--- src/rtl/ch_start_sequencer.sv ---
// Fires fast sampling banks one group at a time off a synchronised start pulse.
// Build option: define CH_START_TIMEOUT_EN to include the per-group watchdog and its abort path.
module ch_start_sequencer #(
  parameter int NUM_BANKS = 4,
  parameter int MODE_W    = 2,
  parameter int TO_W      = 16,
  localparam int GI_W     = (NUM_BANKS > 1) ? $clog2(NUM_BANKS) : 1
) (
  input  logic                 clk,
  input  logic                 rstn,
  input  logic                 INST_START,
  input  logic [MODE_W-1:0]    MODE,
  input  logic [NUM_BANKS-1:0] bank_done,
  input  logic [TO_W-1:0]      timeout_cycles,
  output logic [NUM_BANKS-1:0] bank_start,
  output logic                 busy,
  output logic                 seq_done,
  output logic [GI_W-1:0]      group_idx,
  output logic                 timeout_err
);

  localparam int LOG_NB = $clog2(NUM_BANKS);

  typedef enum logic [1:0] {IDLE, FIRE, WAIT, DONE} state_t;

  // log2 of the group size; modes asking for more banks than exist use all of them
  function automatic int group_log2(input logic [MODE_W-1:0] m);
    return (int'(m) > LOG_NB) ? LOG_NB : int'(m);
  endfunction

  function automatic logic [NUM_BANKS-1:0] group_mask(input logic [MODE_W-1:0] m,
                                                      input logic [GI_W-1:0]   idx);
    logic [NUM_BANKS-1:0] mask;
    int lg;
    mask = '0;
    lg   = group_log2(m);
    for (int b = 0; b < NUM_BANKS; b++) mask[b] = ((b >> lg) == int'(idx));
    return mask;
  endfunction

  function automatic logic last_group(input logic [MODE_W-1:0] m, input logic [GI_W-1:0] idx);
    return int'(idx) == ((NUM_BANKS >> group_log2(m)) - 1);
  endfunction

  state_t               state_q, state_d;
  logic [2:0]           sync_q;
  logic                 edge_q;
  logic [MODE_W-1:0]    mode_q, mode_d;
  logic [GI_W-1:0]      group_d;
  logic [NUM_BANKS-1:0] mask_q, mask_d, cur_mask, bank_start_d;
  logic                 err_d;
  logic                 expire;

  // Two flops for metastability, the third holds the previous level for edge detection.
  // NOTE: state registers use non-blocking assignments so every flop samples pre-edge values.
  always_ff @(posedge clk or negedge rstn) begin
    if (!rstn) begin
      sync_q <= '0;
      edge_q <= 1'b0;
    end else begin
      sync_q <= {sync_q[1:0], INST_START};
      edge_q <= sync_q[1] & ~sync_q[2];
    end
  end

`ifdef CH_START_TIMEOUT_EN
  logic [TO_W-1:0] wd_q;

  // Holds the number of cycles since FIRE, counting FIRE and the current cycle.
  always_ff @(posedge clk or negedge rstn) begin
    if (!rstn) begin
      wd_q <= '0;
    end else if (state_q == FIRE) begin
      wd_q <= TO_W'(2);
    end else if (state_q == WAIT && wd_q != '1) begin
      wd_q <= wd_q + TO_W'(1);
    end
  end

  assign expire = (timeout_cycles != '0) && (wd_q >= timeout_cycles);
`else
  logic unused_timeout;
  assign unused_timeout = ^timeout_cycles;
  assign expire         = 1'b0;
`endif

  // NOTE: every variable gets a default before the case so no latch is inferred.
  always_comb begin
    state_d  = state_q;
    mode_d   = mode_q;
    group_d  = group_idx;
    err_d    = timeout_err;
    mask_d   = '0;
    cur_mask = group_mask(mode_q, group_idx);
    case (state_q)
      IDLE: begin
        if (edge_q) begin
          state_d = FIRE;
          mode_d  = MODE;
          group_d = '0;
          err_d   = 1'b0;
        end
      end
      FIRE: begin
        mask_d  = bank_done & cur_mask;
        state_d = WAIT;
      end
      WAIT: begin
        mask_d = mask_q | (bank_done & cur_mask);
        if (mask_q == cur_mask) begin
          if (last_group(mode_q, group_idx)) begin
            state_d = DONE;
          end else begin
            group_d = group_idx + GI_W'(1);
            state_d = FIRE;
          end
        end else if (expire) begin
          err_d   = 1'b1;
          state_d = DONE;
        end
      end
      DONE:    state_d = IDLE;
      default: state_d = IDLE;
    endcase
    // Outputs are decoded from the next state so they line up with it when registered.
    bank_start_d = (state_d == FIRE) ? group_mask(mode_d, group_d) : '0;
  end

  always_ff @(posedge clk or negedge rstn) begin
    if (!rstn) begin
      state_q     <= IDLE;
      mode_q      <= '0;
      group_idx   <= '0;
      mask_q      <= '0;
      timeout_err <= 1'b0;
      bank_start  <= '0;
      busy        <= 1'b0;
      seq_done    <= 1'b0;
    end else begin
      state_q     <= state_d;
      mode_q      <= mode_d;
      group_idx   <= group_d;
      mask_q      <= mask_d;
      timeout_err <= err_d;
      bank_start  <= bank_start_d;
      busy        <= (state_d != IDLE);
      seq_done    <= (state_d == DONE);
    end
  end

endmodule

--- config.mk ---
export PLATFORM = ihp-sg13g2
export DESIGN_NAME = ch_start_sequencer
export DESIGN_NICKNAME = d
export VERILOG_FILES = /design/src/rtl/ch_start_sequencer.sv
export SDC_FILE = /design/constraint.sdc
export NUM_CORES = 1
export LEC_CHECK = 0
export BUFFER_PORTS_ARGS = -buffer_cell sg13g2_buf_2
export CORE_MARGIN = 20
export CORE_UTILIZATION = 58
export CTS_CLUSTER_DIAMETER = 100
export DETAILED_ROUTE_END_ITERATION = 7
export PLACE_DENSITY = 0.82
export SKIP_CTS_REPAIR_TIMING = 1
export SLEW_MARGIN = 20
export SYNTH_ARGS = -nofsm -noshare
export SYNTH_HDL_FRONTEND = slang
export SYNTH_SLANG_ARGS = --single-unit
--- constraint.sdc ---
create_clock -name clk -period 3.5 [get_ports clk]
set_input_delay 0.7 -clock clk [delete_from_list [all_inputs] [get_ports clk]]
set_output_delay 0.7 -clock clk [all_outputs]
set_load 0.01 [all_outputs]
--- ihp-sg13g2_excerpts/config.mk ---
# Excerpt of ihp-sg13g2/config.mk
# A value set with ?= is a default, which the design's own settings replace.
export DONT_USE_CELLS += \
sg13g2_lgcp_1 \
sg13g2_sighold \
sg13g2_slgcp_1 \
sg13g2_dfrbp_2
export MIN_ROUTING_LAYER    ?= Metal2
export MAX_ROUTING_LAYER    ?= Metal5
--- ihp-sg13g2_excerpts/tech.lef ---
# Excerpt of ihp-sg13g2/lef/sg13g2_tech.lef
LAYER Metal2
  TYPE ROUTING ;
  DIRECTION VERTICAL ;
  PITCH 0.48 ;
  WIDTH 0.20 ;
END Metal2
LAYER Metal3
  TYPE ROUTING ;
  DIRECTION HORIZONTAL ;
  PITCH 0.42 ;
  WIDTH 0.20 ;
END Metal3
LAYER Metal4
  TYPE ROUTING ;
  DIRECTION VERTICAL ;
  PITCH 0.48 ;
  WIDTH 0.20 ;
END Metal4
LAYER Metal5
  TYPE ROUTING ;
  DIRECTION HORIZONTAL ;
  PITCH 0.42 ;
  WIDTH 0.20 ;
END Metal5
# Excerpt of ihp-sg13g2/lef/sg13g2_stdcell.lef
SITE CoreSite
  CLASS CORE ;
  SIZE 0.48 BY 3.78 ;
END CoreSite
--- ihp-sg13g2_excerpts/setRC.tcl ---
# Excerpt of ihp-sg13g2/setRC.tcl
# Resistance in kohm and capacitance in pF, per um of wire. Final timing uses extracted values instead.
set_layer_rc -layer Metal2 -resistance 2.53519E-03 -capacitance 1.69121E-04
set_layer_rc -layer Metal3 -resistance 1.54329E-03 -capacitance 1.82832E-04
set_layer_rc -layer Metal4 -resistance 6.31424E-04 -capacitance 1.66454E-04
set_layer_rc -layer Metal5 -resistance 6.84051E-04 -capacitance 8.57431E-05
set_wire_rc -signal -resistance 2.07259E-03 -capacitance 1.73072E-04
set_wire_rc -clock -resistance 2.48603E-03 -capacitance 1.44812E-04
--- ihp-sg13g2_excerpts/cells.lib ---
/* An excerpt, not the whole library; the values are those that the flow read. Cells: for some kinds
   of gate, the type with the most instances after synthesis of the first run. Some cells of the
   worst setup path after layout of the first run are included. Some of that path's arcs have their
   delay table, in full. Further tables are examples, with their first few index points only.
   Everything else is left out. */
/* ihp-sg13g2/lib/sg13g2_stdcell_typ_1p20V_25C.lib */
library (sg13g2_stdcell_typ_1p20V_25C) {
  delay_model : table_lookup;
  capacitive_load_unit (1,pf);
  leakage_power_unit : "1pW";
  time_unit : "1ns";
  voltage_unit : "1V";
  nom_temperature : 25;
  nom_voltage : 1.2;
  operating_conditions (sg13g2_stdcell_typ_1p20V_25C) {
    process : 1;
    temperature : 25;
    voltage : 1.2;
  }
  power_lut_template (POWER_7x7ds1) {
    variable_1 : input_transition_time;
    variable_2 : total_output_net_capacitance;
  }
  lu_table_template (TIMING_DELAY_7x7ds1) {
    variable_1 : input_net_transition;
    variable_2 : total_output_net_capacitance;
  }
  power_lut_template (passive_POWER_7x1ds1) {
    variable_1 : input_transition_time;
  }
  cell (sg13g2_dfrbpq_1) {
    area : 48.9888;
    cell_leakage_power : 510.516;
    pin (Q) {
      direction : "output";
      function : "IQ";
      max_capacitance : 0.3;
      timing () {
        related_pin : "CLK";
        timing_sense : non_unate;
        timing_type : rising_edge;
        cell_fall (TIMING_DELAY_7x7ds1) {
          index_1 ("0.0186, 0.0966, 0.174, 0.3294, 0.6408, 1.263, 2.5074");
          index_2 ("0.001, 0.0234, 0.039, 0.0648, 0.108, 0.18, 0.3");
          values ( \
            "0.154285, 0.209118, 0.243731, 0.300859, 0.396453, 0.555453, 0.820278", \
            "0.191894, 0.246853, 0.281603, 0.338701, 0.434144, 0.593605, 0.857955", \
            "0.217177, 0.272107, 0.306819, 0.363899, 0.459339, 0.618299, 0.883161", \
            "0.253708, 0.308658, 0.343414, 0.400468, 0.495945, 0.654813, 0.919667", \
            "0.304544, 0.359502, 0.394272, 0.451322, 0.546755, 0.705678, 0.97054", \
            "0.373717, 0.428682, 0.463415, 0.520528, 0.615938, 0.774976, 1.03977", \
            "0.460282, 0.51517, 0.549932, 0.607023, 0.702482, 0.861511, 1.12629" \
          );
        }
      }
    }
    pin (CLK) {
      direction : "input";
      capacitance : 0.00276968;
      rise_capacitance : 0.00296935;
      fall_capacitance : 0.00253673;
      internal_power () {
        rise_power (passive_POWER_7x1ds1) {
          index_1 ("0.0186, 0.0966, 0.174");
          values ( \
            "0.0110468, 0.0106605, 0.0106869" \
          );
        }
      }
    }
    pin (D) {
      direction : "input";
      capacitance : 0.00141962;
      rise_capacitance : 0.00140953;
      fall_capacitance : 0.00142972;
    }
    pin (RESET_B) {
      direction : "input";
      capacitance : 0.00508666;
      rise_capacitance : 0.00509659;
      fall_capacitance : 0.00507838;
    }
    ff (IQ,IQN) {
      clear : "RESET_B'";
      clocked_on : "CLK";
      next_state : "D";
    }
  }
  cell (sg13g2_inv_1) {
    area : 5.4432;
    cell_leakage_power : 63.0032;
    pin (Y) {
      direction : "output";
      function : "!(A)";
      max_capacitance : 0.3;
    }
    pin (A) {
      direction : "input";
      capacitance : 0.00286745;
      rise_capacitance : 0.0029192;
      fall_capacitance : 0.00281571;
    }
  }
  cell (sg13g2_nor2_1) {
    area : 7.2576;
    cell_leakage_power : 82.9235;
    pin (Y) {
      direction : "output";
      function : "!(A+B)";
      max_capacitance : 0.3;
    }
    pin (A) {
      direction : "input";
      capacitance : 0.00304068;
      rise_capacitance : 0.00301218;
      fall_capacitance : 0.00306918;
    }
    pin (B) {
      direction : "input";
      capacitance : 0.00291906;
      rise_capacitance : 0.00299277;
      fall_capacitance : 0.00284534;
    }
  }
  cell (sg13g2_nor2_2) {
    area : 10.8864;
    pin (Y) {
      direction : "output";
      function : "!(A+B)";
      max_capacitance : 0.3;
      timing () {
        related_pin : "B";
        timing_sense : negative_unate;
        timing_type : combinational;
        cell_rise (TIMING_DELAY_7x7ds1) {
          index_1 ("0.0186, 0.0966, 0.174, 0.3294, 0.6408, 1.263, 2.5074");
          index_2 ("0.001, 0.0234, 0.039, 0.0648, 0.108, 0.18, 0.3");
          values ( \
            "0.0310609, 0.0993172, 0.144975, 0.219761, 0.344584, 0.552478, 0.899323", \
            "0.0515849, 0.133242, 0.179925, 0.255235, 0.380412, 0.588677, 0.935714", \
            "0.062146, 0.161613, 0.212425, 0.289809, 0.415365, 0.623506, 0.970105", \
            "0.0767924, 0.204997, 0.266687, 0.354271, 0.486423, 0.696637, 1.04305", \
            "0.0960221, 0.26652, 0.346924, 0.456857, 0.612191, 0.839146, 1.19266", \
            "0.121341, 0.34647, 0.454533, 0.599503, 0.797765, 1.07213, 1.46405", \
            "0.153764, 0.45101, 0.594452, 0.790402, 1.05603, 1.41106, 1.90204" \
          );
        }
      }
    }
    pin (A) {
      direction : "input";
      capacitance : 0.00580332;
      rise_capacitance : 0.0057576;
      fall_capacitance : 0.00584904;
    }
    pin (B) {
      direction : "input";
      capacitance : 0.00560432;
      rise_capacitance : 0.00575112;
      fall_capacitance : 0.00545751;
    }
  }
  cell (sg13g2_o21ai_1) {
    area : 9.072;
    cell_leakage_power : 126.64;
    pin (Y) {
      direction : "output";
      function : "!((A1+A2)*B1)";
      max_capacitance : 0.3;
      internal_power () {
        related_pin : "B1";
        rise_power (POWER_7x7ds1) {
          index_1 ("0.0186, 0.0966");
          index_2 ("0.001, 0.0234, 0.039");
          values ( \
            "0.00172614, 0.00224959, 0.00224182", \
            "0.00156982, 0.00200902, 0.00204874" \
          );
        }
      }
    }
    pin (A1) {
      direction : "input";
      capacitance : 0.00337155;
      rise_capacitance : 0.00346418;
      fall_capacitance : 0.00327892;
    }
    pin (A2) {
      direction : "input";
      capacitance : 0.0033406;
      rise_capacitance : 0.00352754;
      fall_capacitance : 0.00315366;
    }
    pin (B1) {
      direction : "input";
      capacitance : 0.00320963;
      rise_capacitance : 0.00329962;
      fall_capacitance : 0.00311964;
    }
  }
}
### Cells and area after synthesis of the first run, for the excerpt's cell types

Cells by type
* dfrbpq_1: count 20, total area 979.8 sq um
* nor2_1: count 17, total area 123.4 sq um
* o21ai_1: count 15, total area 136.1 sq um
* inv_1: count 11, total area 59.9 sq um
* nor2_2: count 2, total area 21.8 sq um
* types not in the excerpt (28): count 89, total area 1028.6 sq um
* all cells: count 154, total area 2349.5 sq um

### Slew, load and delay along the final worst setup path of the first run

With extracted wires. A load is pins plus wire; the timer also models wire resistance, so a delay can differ from the table's value at that load.

* kind: flip-flop to flip-flop
* clock arrival at the launching flip-flop: 0.1846 ns

Arcs
* dfrbpq_1: arc CLK to Q, transitions rise to fall, input wire delay 0.0000 ns, input transition 0.0534 ns, load capacitance 0.0292 pF, arc delay 0.2385 ns
* buf_1: arc A to X, transitions fall to fall, input wire delay 0.0004 ns, input transition 0.0950 ns, load capacitance 0.0344 pF, arc delay 0.1659 ns
* buf_1: arc A to X, transitions fall to fall, input wire delay 0.0004 ns, input transition 0.1122 ns, load capacitance 0.0307 pF, arc delay 0.1626 ns
* nor2_2: arc B to Y, transitions fall to rise, input wire delay 0.0001 ns, input transition 0.1012 ns, load capacitance 0.0148 pF, arc delay 0.1032 ns
* nand3_1: arc C to Y, transitions rise to fall, input wire delay 0.0000 ns, input transition 0.0875 ns, load capacitance 0.0183 pF, arc delay 0.1880 ns
* o21ai_1: arc A2 to Y, transitions fall to rise, input wire delay 0.0001 ns, input transition 0.1813 ns, load capacitance 0.0065 pF, arc delay 0.1540 ns
* o21ai_1: arc A2 to Y, transitions rise to fall, input wire delay 0.0001 ns, input transition 0.1189 ns, load capacitance 0.0293 pF, arc delay 0.2019 ns
* or4_1: arc A to X, transitions fall to fall, input wire delay 0.0004 ns, input transition 0.1835 ns, load capacitance 0.0205 pF, arc delay 0.3090 ns
* a221oi_1: arc A2 to Y, transitions fall to rise, input wire delay 0.0004 ns, input transition 0.1022 ns, load capacitance 0.0049 pF, arc delay 0.1856 ns
* mux2_1: arc A1 to X, transitions rise to rise, input wire delay 0.0000 ns, input transition 0.1331 ns, load capacitance 0.0029 pF, arc delay 0.1236 ns

* data arrival time: 2.0188 ns
* required time: 3.5714 ns
* slack: 1.5526 ns

==> results.md, run 1 <==
- Largest net degree at the start of global routing: 9
- Wire length per cell: 24.0 um
- IO Port Bufs: 16
- Tmin final: 1.95 ns
- Register-to-register setup slack: about 1.6 ns
- Core ar.: 0.00383 mm2
- Synth Flop Type: dfrbpq_1
- Endpoints failing setup: 0
- GRT Total Usage: 0.0591
- Root buffer cell: buf_2
- HP Class: reg -> reg
- Mapped Nets: 179
- Vias in the first global route: about 1100
- Taps Inserted: 0
- Clock Sinks: 20
- Cells after Synth: around 150
- Worst R2R End: bank_start[2]
- Fin crit share: 0.556
- WS Path Type: reg -> reg
- First-pass GRT wire length: 6.89 mm
- Seq pwr share: 0.505
- Status: finished, final reports clean
- Max-fanout violation count: 0
- Placer congestion estimate: 0.486
- Initial Util: 0.613
- Initial antenna violation count: 0
- Worst Path Arrival: 2.02 ns
- Mapped cell area: 0.00235 mm2
- Count leader, synth: dfrbpq_1
- Min-delay src: sync_q[0]
- RSZ-0062 raised after global routing: false
- Synth warnings: 1
- Ranking of synthesized cells by area: dfrbpq_1 (42%), o21ai_1 (5.8%), nor2_1 (5.3%), buf_8 (4.0%), a21oi_1 (3.9%)
- Hold Path Sink: sync_q[1]
- Row cnt: 16
- I/O pin count: 34
- Critical Path Fanout Max: 8
- Area Overhead vs Synth: 3.94%
- Max IR drop VDD: about 0.0038 V
- Final hold viol count: 0
- Antenna fix cells: 0
- GRT Residual Overflow: 0
- Bufs on Longest Clock Path: 2
- Startpoint types: flip-flop
- Final WS setup: 1.55 ns
- Sw Pwr: roughly 0.31 mW
- Cell area after layout: 0.00244 mm2
- Share of cells above drive strength 1: 0.169
- Clk network pwr share: 0.084
- Pwr Density: 359 mW/mm2
- Max frequency: 513 MHz
- Post-layout power: 0.878 mW
- Clk slew on worst S/H paths: 0.05 ns
- Number of max-cap violations: 0
- Final net count: 204
- DRT Pass-1 Iters: 4
- CTS tree: done
- Die area: around 0.011 mm2
- Logic pwr share: 0.411
- #FFs+latches synth: 20
- Worst r2r path cells: 9
- Synth top cells by count: dfrbpq_1 (20), nor2_1 (17), o21ai_1 (15)
- H-tree depth: 2
- Crit Reg-Reg Startpoint: group_idx[1]
- Metal3 WL: 1.76 mm
- DRC Markers: 0
- Netlist cell types: 33
- Max Slew Vio Count: 0
- Layout Utilization: 0.637
- # fillers: 196
- Die width: 104 um
- Switch share: 0.350
- Placed cell area: approximately 0.0024 mm2
- DRT antenna net count: 0
- Rel. slew slack: 0.876
- DRT iter0 DRCs: 123
- Int Pwr: 0.571 mW
- Vias/cell: 6.63
- Syn Area/Cell: between 15 and 20 um2
- Clock Latency Late Sink: 0.19 ns
- Die Y: about 100 um
- Metal4 wire length: 229 um
- Final TNS setup: 0 ns
- Routed WL: 4.26 mm
- DP Wirelength: 3.28 mm
- Sequential share of the synthesized area: 0.417
- Vias: 1174
- Worst Skew: 0.0119 ns
- Wl on Metal2: 2.23 mm
- TritonCTS Buffers: 5
- Worst slack at placement: 1.62 ns
- Worst slew pin tran: slightly above 0.3 ns
- Data required, critical path: 3.57 ns
- Largest area contributor in the netlist: dfrbpq_1
- Hold Crit Depth: 0
- P_leak: 98.6 nW
- Area share of the largest cell type after synthesis: 0.417
- CP Capture Type: flip-flop
metal layers:
layer   share of wire  up-vias  track usage
Metal1              -      594            -
Metal2           0.52      527        0.156
Metal3           0.41       51       0.0861
Metal4          0.054        2      0.00458
Metal5         0.0082        -            0
cells by family (layout without fill, tap and decap cells):
family          Yosys count  after routing  synth area share
compound gates           37             37             0.160
xor+xnor                  3              3            0.0185
buf+inv                  19             42            0.0981
flops                    20             20             0.417
mux                       4              4            0.0309
other cells               1              1           0.00309
simple gates             70             70             0.273
worst max-delay path, stage by stage (launching register included):
cell and delay (ns):
dfrbpq_1 0.24, buf_1 0.17, buf_1 0.16, nor2_2 0.10, nand3_1 0.19, o21ai_1 0.15
o21ai_1 0.20, or4_1 0.31, a221oi_1 0.19, mux2_1 0.12
stage by stage:
stage | cells | hold WS [ns]
floorplan | 154 | 0.184
global placement | 172 | 0.186
detailed placement | 172 | 0.184
CTS | 177 | 0.200
global route | 177 | 0.203
finish | 177 | 0.198
registers in the layout (all words and copies together), names as in the netlist:
| register | count |
|---|---|
| seq_done | 1 |
| mode_q | 2 |
| busy | 1 |
| bank_start | 4 |
| sync_q | 3 |
| group_idx | 2 |
| mask_q | 4 |
| edge_q | 1 |
| state_q | 2 |
placed cells by master, fill, tap and decap left out:
master / Yosys / routed
or3_2: 2 / 2
mux2_1: 4 / 4
nand2_1: 10 / 10
nor2b_2: 1 / 1
or2_1: 2 / 2
nand3_1: 8 / 8
and2_1: 3 / 3
buf_1: 1 / 10
a21o_1: 4 / 4
nor2_1: 17 / 17
nand2_2: 1 / 1
o21ai_1: 15 / 15
and4_1: 1 / 1
dfrbpq_1: 20 / 20
nor2_2: 2 / 2
a221oi_1: 2 / 2
nor3_1: 3 / 3
nor2b_1: 5 / 5
xnor2_1: 3 / 3
a22oi_1: 5 / 5
a21oi_2: 1 / 1
or4_1: 2 / 2
nand4_1: 6 / 6
nand2b_1: 3 / 3
or2_2: 2 / 2
a21oi_1: 10 / 10
buf_2: 1 / 21
tielo: 1 / 1
nor4_1: 2 / 2
inv_1: 11 / 11
power by group through the flow:
stage	Sequential, mW	Clock [mW]	Combinational, mW
finish	0.443	0.0741	0.361
global route	0.447	0.0836	0.398
CTS	0.441	0.0773	0.354
detailed placement	0.445	0	0.352
global placement	0.445	0	0.339
floorplan	0.435	0	0.300
how the worst max path moves through the flow:
| stage | from | endpoint | cells after the start |
|---|---|---|---|
| after global placement | group_idx[1] | bank_start[2] | 9 |
| after global routing | group_idx[1] | bank_start[2] | 9 |
| after CTS | group_idx[1] | bank_start[2] | 9 |
| after detailed placement | group_idx[1] | bank_start[2] | 9 |
| after floorplan | MODE[0] | bank_start[2] | 7 |
| final | group_idx[1] | bank_start[2] | 9 |
final cells by class:
cell class	instances	area, um2	area share
Clock buffer	5	45.4	0.0186
Timing Repair Buffer	26	218	0.0892
Inverter	11	59.9	0.0245
Tie cell	1	7.26	0.00297
Sequential cell	20	980	0.401
Multi-Input combinational cell	114	1130	0.464
Power figures use the tool's default switching activity.
==> inputs of run 2 (changes only) <==
- ABC_AREA: default -> 1
- CORE_AREA: default -> 20 20 83 86
- CORE_MARGIN: 20 -> default
- CORE_UTILIZATION: 58 -> default
- DIE_AREA: default -> 0 0 103 106
- PLACE_DENSITY: 0.82 -> 0.69
- clock period: 3.5 -> 1.8 ns (I/O delays scaled with it)
==> run 2 against run 1 <==
  * Clock skew decreased by 0.0070 ns
  * Global-route usage shrank 1.7 points
  * Maximum frequency grew 30%
  * Setup slack got worse by 1.2 ns
  * Combinational power up 24%
  * Sequential share of layout area up 9.0 points
  * First-iteration DRC count fell by 59%
  * Synthesized cell count fell by 25%
  * Largest cell class is now registers
==> results.md, run 2 <==
- DP Cell Count: 133
- CP peak stage delay: 0.22 ns
- Routed WL: 2.80 mm
- Sw Pwr: 0.415 mW
- Mapped Nets: about 140
- Biggest regs: bank_start x4, mask_q x4, sync_q x3
- GRT Total Usage: 0.0417
- Synth top cells by count: dfrbpq_1 (20), inv_1 (17), nand2_1 (14)
- Mapped cell area: approximately 0.0018 mm2
- Metal3 WL: between 1 and 1.5 mm
- Bufs on Longest Clock Path: 2
- Number of max-cap violations: 0
- Rel. slew slack: 0.891
- Register area: 980 um2
- TritonCTS Buffers: 5
- #FFs+latches synth: 20
- Max Slew Vio Count: 0
- Final hold viol count: 0
- Count leader, synth: dfrbpq_1
- # fillers: between 200 and 250
- Die width: ~100 um
- Largest area contributor in the netlist: dfrbpq_1
- Taps Inserted: 0
- Initial Util: 0.476
- Wire length per cell: a little over 20 um
- Core ar.: 0.00377 mm2
- Vias: between 700 and 800
- Max frequency: 668 MHz
- Commonest non-fill, non-tap cell in the layout: buf_2
- P_leak: roughly 120 nW
- GRT Residual Overflow: 0
- DRT iter0 DRCs: 50
- Share of cells above drive strength 1: 0.283
- Metal4 wire length: between 60 and 70 um
- Fin crit share: 0.832
- I/O pin count: 34
- Vias/cell: 5.57
- DRT Pass-1 Iters: 4
- Worst Path Arrival: 1.57 ns
- Worst path most repeated cell: nand2_2
- Data required, critical path: between 1.5 and 2 ns
- Max-fanout violation count: 0
- Switch share: 0.295
- Clock Latency Late Sink: 0.19 ns
- Post-layout power: 1.41 mW
- CP Capture Type: flip-flop
- First-pass GRT wire length: approximately 4.8 mm
- Die area: 0.0109 mm2
- Worst slew pin tran: 0.274 ns
- Area Overhead vs Synth: 11.0%
- Sequential share of the synthesized area: 0.545
- DRT antenna net count: 0
- Clock Sinks: 20
- Root buffer cell: buf_2
- DRC Markers: 0
- IO Port Bufs: 16
- Initial antenna violation count: 0
- Worst Skew: 0.00492 ns
- Clk network pwr share: 0.101
- Ranking of synthesized cells by area: dfrbpq_1 (54%), nand2_2 (6.7%), nand3_1 (6.1%), nand2_1 (5.7%), inv_1 (5.1%)
- Seq pwr share: 0.581
- Status: finished, final reports clean
- Area share of the largest cell type after synthesis: 0.545
- Netlist cell types: 21
- Most frequent cells in the layout: buf_2 (21), dfrbpq_1 (20), inv_1 (17), nand2_1 (14)
- CP max-delay cell: dfrbpq_1
- Antenna fix cells: 0
- Multi-input gate area: 697 um2
- Synth warnings: 1
- Largest net degree at the start of global routing: 9
- HP Class: reg -> reg
- CTS tree: done
- Clk slew on worst S/H paths: 0.05 ns
- Final net count: 165
- Hold slack: 0.199 ns
- Startpoint types: flip-flop
- Vias in the first global route: 794
- Syn Area/Cell: 15.5 um2
- Cells after Synth: 116
- Logic pwr share: 0.318
- Tmin final: 1.50 ns
- DP Wirelength: 2.21 mm
- Final TNS setup: 0 ns
- RSZ-0062 raised after global routing: false
- Row cnt: 16
- Max IR drop VDD: between 0.007 and 0.008 V
- Placer congestion estimate: 0.493
- Cell area after layout: 0.00200 mm2
- WS Path Type: reg -> reg
- Wl on Metal2: 1.57 mm
- H-tree depth: 2
- Die Y: between 100 and 150 um
- Non-Filler Instances: 138
- Synth Flop Type: dfrbpq_1
- Cell Chain, Critical Path: nor2_2 -> xnor2_1 -> nand2_2 -> nand2_1 -> nand3_1 -> nor2_2 -> nand3_1 -> nand2_2 -> nand2_2 -> a21oi_2 -> nor2b_1
- Endpoints failing setup: 0
- Placed cell area: a little under 0.002 mm2
- Critical Path Fanout Max: 4
- Int Pwr: 0.991 mW
- Pwr Density: 704 mW/mm2
run 2: cell types whose count changed after synthesis, sizes merged, moves of 5 or more:
| cell | delta |
|---|---|
| nand2 | +14 |
| o21ai | -14 |
| inv | +8 |
| buf | -7 |
| nand4 | -6 |
| a21oi | -5 |
run 2: metrics by stage:
stage	setup slack [ns]	util
finish	0.303	0.529
global route	0.120	0.529
CTS	0.315	0.529
detailed placement	0.355	0.517
global placement	0.399	0.517
floorplan	0.549	-
run 2: area by class of cell:
class / count / area share
clock buffers: 5 / 0.0227
inverters: 19 / 0.0536
multi-input cells: 75 / 0.349
flip-flops and latches: 20 / 0.491
tie cells: 1 / 0.00364
repair buffers: 18 / 0.0800
run 2: routing by layer:
metal   vias to the layer above  global-route usage  part of all wire
Metal5                        -                   0                 0
Metal1                      425                   -                 -
Metal2                      332               0.115              0.56
Metal4                        0            0.000460             0.023
Metal3                       11              0.0596              0.42
run 2: cell families (layout without fill, tap and decap cells):
family | count (synthesis) | in the layout | share of synthesized area
other cells | 1 | 1 | 0.00404
xor+xnor | 3 | 3 | 0.0242
flops | 20 | 20 | 0.545
simple gates | 59 | 59 | 0.287
buf+inv | 20 | 42 | 0.0636
compound gates | 13 | 13 | 0.0766
run 2: final timing paths:
| kind | startpoint | endpoint | slack [ns] | cells after the start |
|---|---|---|---|---|
| worst max-delay path | mode_q[1] | bank_start[2] | 0.30 | 11 |
| worst max register to register | mode_q[1] | bank_start[2] | 0.30 | 11 |
| max in group asynchronous | rstn | group_idx[1] | 1.13 | 2 |
| worst min register to register | sync_q[0] | sync_q[1] | 0.20 | 0 |
| min in group asynchronous | rstn | bank_start[3] | 0.38 | 1 |
| worst min-delay path | sync_q[0] | sync_q[1] | 0.20 | 0 |
run 2: worst max-delay path, delay by kind of cell, from the launching register on:
family / cells / cell delay (ns)
AND/OR/NAND/NOR: 9 / 0.90
AO/OA/AOI/OAI: 1 / 0.07
XOR/XNOR: 1 / 0.19
flip-flops: 1 / 0.22
run 2: power by group through the flow:
stage | registers, mW | clock network, mW | logic (mW)
after detailed placement | 0.827 | 0 | 0.446
after CTS | 0.817 | 0.150 | 0.450
after global routing | 0.826 | 0.167 | 0.519
after global placement | 0.824 | 0 | 0.430
after floorplan | 0.825 | 0 | 0.329
final | 0.817 | 0.142 | 0.446
